**config.mk**
```make
export PLATFORM = ihp-sg13g2
export DESIGN_NAME = sec_lowest
export DESIGN_NICKNAME = d
export VERILOG_FILES = /design/src/rtl/sec_lowest.sv
export SDC_FILE = /design/constraint.sdc
export NUM_CORES = 1
export LEC_CHECK = 0
export ABC_CLOCK_PERIOD_IN_PS = 2000
export BUFFER_PORTS_ARGS = -buffer_cell sg13g2_buf_2
export CAP_MARGIN = 20
export CORE_MARGIN = 22
export CORE_UTILIZATION = 50
export DETAILED_ROUTE_END_ITERATION = 7
export HOLD_SLACK_MARGIN = 0.02
export PLACE_DENSITY_LB_ADDON = 0.25
export SETUP_SLACK_MARGIN = 0.15
export SYNTH_ARGS = -nofsm -noshare
export SYNTH_HDL_FRONTEND = slang
export SYNTH_SLANG_ARGS = --single-unit
```
**constraint.sdc**
```tcl
create_clock -name clk -period 2 [get_ports clk]
set_input_delay 0.2 -clock clk [delete_from_list [all_inputs] [get_ports clk]]
set_output_delay 0.2 -clock clk [all_outputs]
set_load 0.05 [all_outputs]
```
**src/rtl/sec_lowest.sv**
```systemverilog
// Purpose: running second-lowest distinct value of a valid-qualified stream; SEC_LOWEST_STATUS_EN adds lowest/second_valid.
// Latency: 1 cycle, the accepted sample is reflected right after its edge.
// Backpressure: none; every sample with valid=1 is consumed.
module sec_lowest #(
    parameter int WIDTH = 16
) (
    input  logic             clk,
    input  logic             rst,
    input  logic             valid,
    input  logic [WIDTH-1:0] data,
`ifdef SEC_LOWEST_STATUS_EN
    output logic [WIDTH-1:0] lowest,
    output logic             second_valid,
`endif
    output logic [WIDTH-1:0] second_lowest
);

    // Fill level: how many distinct values have been captured so far (max 2).
    typedef enum logic [1:0] {
        FILL_EMPTY = 2'd0,
        FILL_ONE   = 2'd1,
        FILL_TWO   = 2'd2
    } fill_t;

    fill_t            fill_q,   fill_nxt;
    logic [WIDTH-1:0] lowest_q, lowest_nxt;
    logic [WIDTH-1:0] second_q, second_nxt;

    always_ff @(posedge clk) begin
        if (rst) begin
            fill_q   <= FILL_EMPTY;
            lowest_q <= '1;
            second_q <= '1;
        end else begin
            fill_q   <= fill_nxt;
            lowest_q <= lowest_nxt;
            second_q <= second_nxt;
        end
    end

    always_comb begin
        fill_nxt   = fill_q;
        lowest_nxt = lowest_q;
        second_nxt = second_q;
        if (valid) begin
            unique case (fill_q)
                FILL_EMPTY: begin
                    lowest_nxt = data;
                    fill_nxt   = FILL_ONE;
                end
                FILL_ONE: begin
                    if (data < lowest_q) begin
                        second_nxt = lowest_q;
                        lowest_nxt = data;
                        fill_nxt   = FILL_TWO;
                    end else if (data > lowest_q) begin
                        second_nxt = data;
                        fill_nxt   = FILL_TWO;
                    end
                end
                FILL_TWO: begin
                    // Values equal to either tracked entry are duplicates and ignored.
                    if (data < lowest_q) begin
                        second_nxt = lowest_q;
                        lowest_nxt = data;
                    end else if ((data > lowest_q) && (data < second_q)) begin
                        second_nxt = data;
                    end
                end
                default: begin
                    fill_nxt = FILL_EMPTY;
                end
            endcase
        end
    end

    assign second_lowest = second_q;

`ifdef SEC_LOWEST_STATUS_EN
    assign lowest       = lowest_q;
    assign second_valid = (fill_q == FILL_TWO);
`endif

endmodule

```
; ---- Yosys cells after proc, flatten, opt, wreduce, memory -nomap -nowiden
; Cells that the tools add are included.
[word_totals]
register_bits = 34
wordCells = 30
[op_classes]
eq_ne = 5
reduce_logical = 8
bitwise = 1
magnitude_cmp = 3
n_mux = 10
[op_table]
columns = cell, count
row1 = $mux 16, 5
row2 = $pmux 16 s2, 2
row3 = $lt 16x16->1, 2
row4 = $gt 16x16->1, 1
row5 = $ne 3x3->1 const B, 2
row6 = $pmux 2 s3, 1
row7 = $reduce_and 3->1, 2
row8 = $mux 2, 2
row9 = $reduce_and 4->1, 1
row10 = $reduce_bool 2->1, 2
row11 = $eq 2x1->1 const B, 1
row12 = $eq 2x2->1 const B, 1
row13 = $logic_not 2->1, 1
row14 = $ne 2x1->1 const B, 1
row15 = $reduce_or 2->1, 1
row16 = $logic_and 1x1->1, 1
row17 = $not 1->1, 1

; ---- Logic depth before layout (Yosys ltp)
; Gate-level depths: netlist of run 1.
[depth]
depth_word = 5
ltp_mapped = 12
ltp_nobuf = 8

; ---- Worst setup path before layout of run 1
; Ideal clock, no wire load.
[synth_path]
path_kind = flip-flop to flip-flop
start = register second_q[15], in the netlist second_lowest[15]
end = register second_q[14], in the netlist second_lowest[14]
n_path_buf = 1
slack_ns = 0.348
t_arrival_ns = 1.531
stages_incl_launch_ff = 10
cell_sequence = dfrbpq_1 > nor2b_1 > nor4_1 > and4_1 > nand3_1 > a21oi_1 > nor4_1 > nor3_2 > buf_8 > mux2_1
[synth_between]
elab_chain_cells = 4
[synth_lines]
columns = item, line_no
row1 = start: declaration, 27  ; logic [WIDTH-1:0] second_q, second_nxt;
row2 = start signal: assignment, 37  ; second_q <= second_nxt;
row3 = $lt 16x16->1, 66  ; end else if ((data > lowest_q) && (data < second_q)) begin
row4 = $logic_and 1x1->1, 66
row5 = $ne 3x3->1 (no source line), n/a
row6 = $reduce_and 4->1 (no source line), n/a
; No other way between the ends.
; A chain may end at the register's enable or synchronous reset.

; ---- Final worst setup path of run 1
[layout_path]
start = register lowest_q[7]
end = register second_q[13], in the netlist second_lowest[13]
[layout_between]
elab_chain_cells = 4
word_cells_on_any_way = 9
[layout_lines]
columns = item, line_no
row1 = start: declaration, 26  ; logic [WIDTH-1:0] lowest_q, lowest_nxt;
row2 = start signal: assignment, 36  ; lowest_q <= lowest_nxt;
row3 = $gt 16x16->1, "56, 66"
row4 = $logic_and 1x1->1, 66
row5 = $ne 3x3->1 (no source line), n/a
row6 = $reduce_and 4->1 (no source line), n/a
; Several ways; a longest one is shown, not always the timed one.

==> results.toml, run 1 <==
[run_status]
status = "completed"

[timing]
setup_violations = 0
max_freq_ghz = 0.5899
relSlewSlack = 0.8429
fanout_violations = 0
hold_violations = 0
slew_violations = 0
period_share = 0.8476
finClkSkew_ns = 0.005744
finalSetupTns_ns = 0
rsz0062_at_grt = "no"
worst_pin_slew_ns = 0.3939
fin_crit_ns = 1.695

[power_and_ir_drop]
pwr_density_cell_nw_per_um2 = 306.7
sw_frac_of_total = 0.2392
seq_power_share = 0.578
power_frac_clock = 0.211
p_sw_w = 0.0003921
comb_power_share = 0.210
leakagePower_nw = 252.7
ir_worst_vdd_mv = 2.587
cellInternalPower_w = 0.001247

[grt]
overflow = 0
grt_pass1_wl_mm = 14.94
grt_pass1_vias = 2434
antenna_found_initial = 0
grt_max_degree = 9
grt_usage = 0.06821

[clock_network]
clkSinkCount = 34
clk_transition_reported_paths_ns = 0.04
cts_resized = 0
cts_hold_buf = 0
clock_tree.root_cell = "buf_4"
cts_buffers = 9
cts_setup_buffers = 0
clkLatencyLatePin_ns = 0.23
cts_max_path_buffers = 2
h-tree-depth = 3
tritoncts = "done"

[setup_path]
worstPathMaxFanout = 7
crit_required_ns = 2.11
end_kind = "register"
ff2ff_setup_slack_ns = 0.30
crit_path_start_kind = "register"
cp_slowest_stage_delay_ns = 0.23
worst_path_max_delay_cell = "dfrbpq_1"
crit_chain = "nor2b_1, a221oi_1, a221oi_1, o21ai_1, a22oi_1, buf_2, buf_2, mux2_1, or2_1, mux2_1"
crit_type = "register to register"
crit_arrival_ns = 1.81

[worst_hold_path]
hold_path_class = "input pin to register"

[drt]
avgRoutedWirePerCell_um = 22.65
routed_wl_mm = 9.242
wl_metal2_mm = 4.869
via_count = 2368
dr_wl_metal4_um = 283
drc = 0
dr_wl_metal3_mm = 4.063
firstDrtPassIters = 4
drt_iter0_drc = 117
vias_per_cell = 5.804
drtAntennaViolNets = 0

[floorplanning]
die_w_um = 140.0
floorplan.initialDensity = 0.5104
pin_count = 35
fp.dieH_um = 140.0
core_area_um2 = 9027
rows = 25
die_area_um2 = 19600
tapCellCount = 0

[layout]
fin_nets = 423
nFillCells = 517
syn2layout_area_growth_pct = 15.99
drive_gt1_frac = 0.1299
diodes = 0
design_area_um2 = 5343

[logic_synthesis]
yosysTopAreaCell = "dfrbpq_1"
syn-cell-area_um2 = 4607
synth_cell_types = 32
synth_warnings = 1
synth.most_common_cell = "dfrbpq_1"
synth_flop_cell = "dfrbpq_1"
synthTopCellsByArea = "dfrbpq_1 36%, mux2_1 12%, or2_1 6.3%"
synth_top_area_frac = 0.3616
netlist_instances = 318
ys_seq_area_frac = 0.3616
synth_common_cells = "34 x dfrbpq_1, 32 x or2_1, 31 x mux2_1, 26 x nand2b_1, 26 x o21ai_1"
synth_area_per_cell_um2 = 14.49
ys_seq_elements = 34

[place]
gp_congestion = 0.5175
io_buffers = 34
dpl_cell_area_um2 = 5176
dp_hpwl_mm = 7.272

[run]
maxCapViolations = 0
## cell type report
| class | count | area (um^2) | area share |
|---|---|---|---|
| inverter | 19 | 103.4 | 0.01935 |
| multi-input combinational | 250 | 2687 | 0.5029 |
| tie | 34 | 246.8 | 0.04618 |
| timing repair buffer | 56 | 477.2 | 0.08930 |
| clock inverter | 6 | 32.66 | 0.006112 |
| sequential | 34 | 1666 | 0.3117 |
| clock buffer | 9 | 130.6 | 0.02445 |
## flip-flops by register name, summed over array words and instances (netlist names)
signal / count
fill_q: 2
second_lowest: 16
lowest_q: 16
## kinds of logic (layout without fill, tap and decap cells)
group,Yosys count,in the layout,synth area share
AO/OA/AOI/OAI,63,63,0.1398
XOR/XNOR,7,7,0.02206
flip-flops,34,34,0.3616
multiplexers,31,31,0.1221
buffers and inverters,33,90,0.05357
AND/OR/NAND/NOR,149,149,0.2993
other,1,34,0.001575
## layout by cell type, fill, tap and decap left out, drive strengths merged
cell    synthesis  final
buf            14     65
dfrbpq         34     34
tiehi           1     34
or2            32     32
mux2           31     31
o21ai          26     26
nand2b         26     26
inv            19     25
nor2b          24     24
a21oi          21     21
nand2          19     19
nand3          16     16
a221oi         10     10
nor2            8      8
and2            6      6
xnor2           6      6
a22oi           5      5
nand4           5      5
nor4            4      4
and4            3      3
nor3            3      3
and3            2      2
a21o            1      1
xor2            1      1
or3             1      1
## critical path: cells and delay by family, from the launching register on
family,cells,cell delay [ns]
AO/OA/AOI/OAI,4,0.47
buffers and inverters,2,0.34
multiplexers,2,0.29
AND/OR/NAND/NOR,2,0.25
flip-flops,1,0.23
## worst paths after layout
path	startpoint	to	depth (start not counted)
setup / recovery	lowest_q[7]$_SDFFE_PP1P_	second_lowest[13]$_SDFFE_PP1P_	10
hold / removal	data[0]	lowest_q[0]$_SDFFE_PP1P_	3
setup reg to reg	lowest_q[7]$_SDFFE_PP1P_	second_lowest[13]$_SDFFE_PP1P_	10
hold reg to reg	lowest_q[12]$_SDFFE_PP1P_	lowest_q[12]$_SDFFE_PP1P_	2
## layer usage
metal | part of all wire | up-vias | GRT usage
Metal5 | 0.0028 | - | 0
Metal4 | 0.031 | 2 | 0.002410
Metal3 | 0.44 | 58 | 0.1050
Metal2 | 0.53 | 1041 | 0.1742
Metal1 | - | 1267 | -
## metrics by stage
| stage | setup slack (ns) | cells | hold slack [ns] | total power, W | utilization |
|---|---|---|---|---|---|
| 6_report | 0.3049 | 408 | 0.1823 | 0.001639 | 0.5920 |
| 5_1_grt | 0.1588 | 408 | 0.1774 | 0.001718 | 0.5920 |
| 4_1_cts | 0.2957 | 408 | 0.1711 | 0.001649 | 0.5916 |
| 3_5_place_dp | 0.2075 | 393 | 0.3229 | 0.001298 | 0.5735 |
| 3_3_place_gp | 0.2544 | 393 | 0.3031 | 0.001292 | 0.5735 |
| 2_1_floorplan | 0.3478 | 351 | 0.2839 | 0.001206 | - |
## power groups by stage
stage	clock, W	sequential, W	combinational (W)
global route	0.000387	0.000953	0.000378
finish	0.000346	0.000948	0.000345
detailed placement	0	0.000956	0.000342
floorplan	0	0.000969	0.000237
global placement	0	0.000954	0.000338
CTS	0.000358	0.000947	0.000344
Note: power is estimated with default switching activity, not from simulation.
==> run 2, diff against run 1 <==
- ABC_CLOCK_PERIOD_IN_PS: 2000 -> 1600
- clock period: 2 -> 1.6 ns (I/O delays scaled with it)
==> results.toml, run 2 (same netlist as run 1, synthesis figures left out) <==
[run_status]
status = "finished with violations"
violations = "negative setup slack"

[floorplanning]
die_w_um = 140.0
tapCellCount = 0
rows = 25
pin_count = 35
fp.dieH_um = 140.0
floorplan.initialDensity = 0.5104
core_area_um2 = 9027
die_area_um2 = 19600

[layout]
syn2layout_area_growth_pct = 24.14
stdcell_count = 440
design_area_um2 = 5719
diodes = 0
fin_nets = 455
utilization = 0.6336
drive_gt1_frac = 0.1750
final_cell_mix = "40 x buf_2, 40 x buf_1, 34 x tiehi, 32 x or2_1, 31 x mux2_1"

[clock_network]
clkSinkCount = 34
clock_tree.root_cell = "buf_4"
clk_transition_reported_paths_ns = 0.04
cts_max_path_buffers = 2
cts_buffers = 9
clkLatencyLatePin_ns = 0.23
tritoncts = "done"
h-tree-depth = 3

[power_and_ir_drop]
comb_power_share = 0.233
p_sw_w = 0.0005154
sw_frac_of_total = 0.2429
leakagePower_nw = 235.5
ir_worst_vdd_mv = 3.302
pwr_density_cell_nw_per_um2 = 371.0
power_frac_clock = 0.207
seq_power_share = 0.559
cellInternalPower_w = 0.001606

[drt]
drc = 0
wl_metal2_mm = 5.153
dr_wl_metal3_mm = 4.165
drt_iter0_drc = 156
routed_wl_mm = 9.850
vias_per_cell = 5.786
drtAntennaViolNets = 0
avgRoutedWirePerCell_um = 22.39
firstDrtPassIters = 4
dr_wl_metal4_um = 520
via_count = 2546

[grt]
use_metal2 = 0.1843
grtUsagemetal3 = 0.1068
grt_pass1_vias = 2458
antenna_found_initial = 0
grt_use_metal4 = 0.004819
grt_pass1_wl_mm = 15.53
grt_max_degree = 9
grt_usage = 0.07143
grt-busiest-layer = "Metal2"
overflow = 0

[timing]
worst_pin_slew_ns = 0.3450
max_freq_ghz = 0.6078
relSlewSlack = 0.8624
period_share = 1.028
finClkSkew_ns = 0.005768
fanout_violations = 0
slew_violations = 0
hold_violations = 0
rsz0062_at_grt = "yes"
setup_violations = 16
fin_crit_ns = 1.645
setup_ws_ns = -0.04540
whs_ns = 0.1547

[place]
dp_slack_ns = -0.07281
dpl_cell_area_um2 = 5360
io_buffers = 34
placed_cells_incl_taps = 411
dp_hpwl_mm = 7.603
gp_congestion = 0.5121

[setup_path]
worstPathMaxFanout = 6
crit_required_ns = 1.72
worst_path_max_delay_cell = "nand4_1"
crit_path_start_kind = "register"
crit_arrival_ns = 1.76
crit_type = "register to register"
crit_chain = "nor2b_2, nor4_2, nand4_1, buf_1, nor2_1, a22oi_1, and3_1, nor3_2, buf_2, buf_8, mux2_1"
r2r-start = "lowest_q[14]$_SDFFE_PP1P_"
crit_start = "lowest_q[14]$_SDFFE_PP1P_"
end_kind = "register"
cp_slowest_stage_delay_ns = 0.20

[run]
maxCapViolations = 0

[worst_hold_path]
hold_path_class = "input pin to register"
hp-start = "data[6]"
-- run 2: cell count changes in the layout (fill, tap and decap cells not counted), sizes merged --
cell  delta
buf     +32
-- run 2: per-layer routing --
| layer | vias up | part of all wire |
|---|---|---|
| Metal1 | 1337 | - |
| Metal4 | 2 | 0.053 |
| Metal5 | - | 0.0011 |
| Metal3 | 100 | 0.42 |
| Metal2 | 1107 | 0.52 |
-- run 2: final cells by class --
type | count | area (um^2)
clock inverter | 6 | 32.66
clock buffer | 9 | 130.6
fill | 502 | 3308
tie | 34 | 246.8
timing repair buffer | 88 | 814.7
inverter | 19 | 105.2
sequential | 34 | 1684
multi-input combinational | 250 | 2705
-- run 2: path summary, 6_finish.rpt --
| check | to | slack [ns] | cells past startpoint |
|---|---|---|---|
| worst max register to register | second_lowest[5]$_SDFFE_PP1P_ | -0.05 | 11 |
| worst min register to register | lowest_q[8]$_SDFFE_PP1P_ | 0.35 | 2 |
| worst min-delay path | lowest_q[6]$_SDFFE_PP1P_ | 0.15 | 3 |
| worst max-delay path | second_lowest[5]$_SDFFE_PP1P_ | -0.05 | 11 |
-- run 2: power groups by stage --
stage               logic (W)  clock network, W  registers (W)
global placement     0.000444                 0        0.00119
detailed placement   0.000453                 0        0.00119
global route         0.000538          0.000481        0.00119
finish               0.000495          0.000440        0.00119
CTS                  0.000482          0.000448        0.00119
floorplan            0.000296                 0        0.00121
-- run 2: critical path: cells and delay by family (launching register included) --
family	cells	cell delay [ns]
simple gates	6	0.74
buf+inv	3	0.31
compound gates	1	0.11
mux	1	0.16
flops	1	0.19
-- run 2: repair_timing --
| action | CTS | global route |
|---|---|---|
| setup buffers | 10 | 4 |
| cloned | 0 | 0 |
| pin swaps | 22 | 8 |
| setup endpoints to repair | 29 | 32 |
| hold buffers | 0 | 0 |
| gates resized for setup | 15 | 4 |
-- run 2: through the flow --
stage | setup TNS, ns | total power, W
5_1_grt | -1.656 | 0.002211
2_1_floorplan | 0 | 0.001509
6_report | -0.5283 | 0.002122
3_3_place_gp | -0.9780 | 0.001635
3_5_place_dp | -0.9534 | 0.001647
4_1_cts | 0 | 0.002116
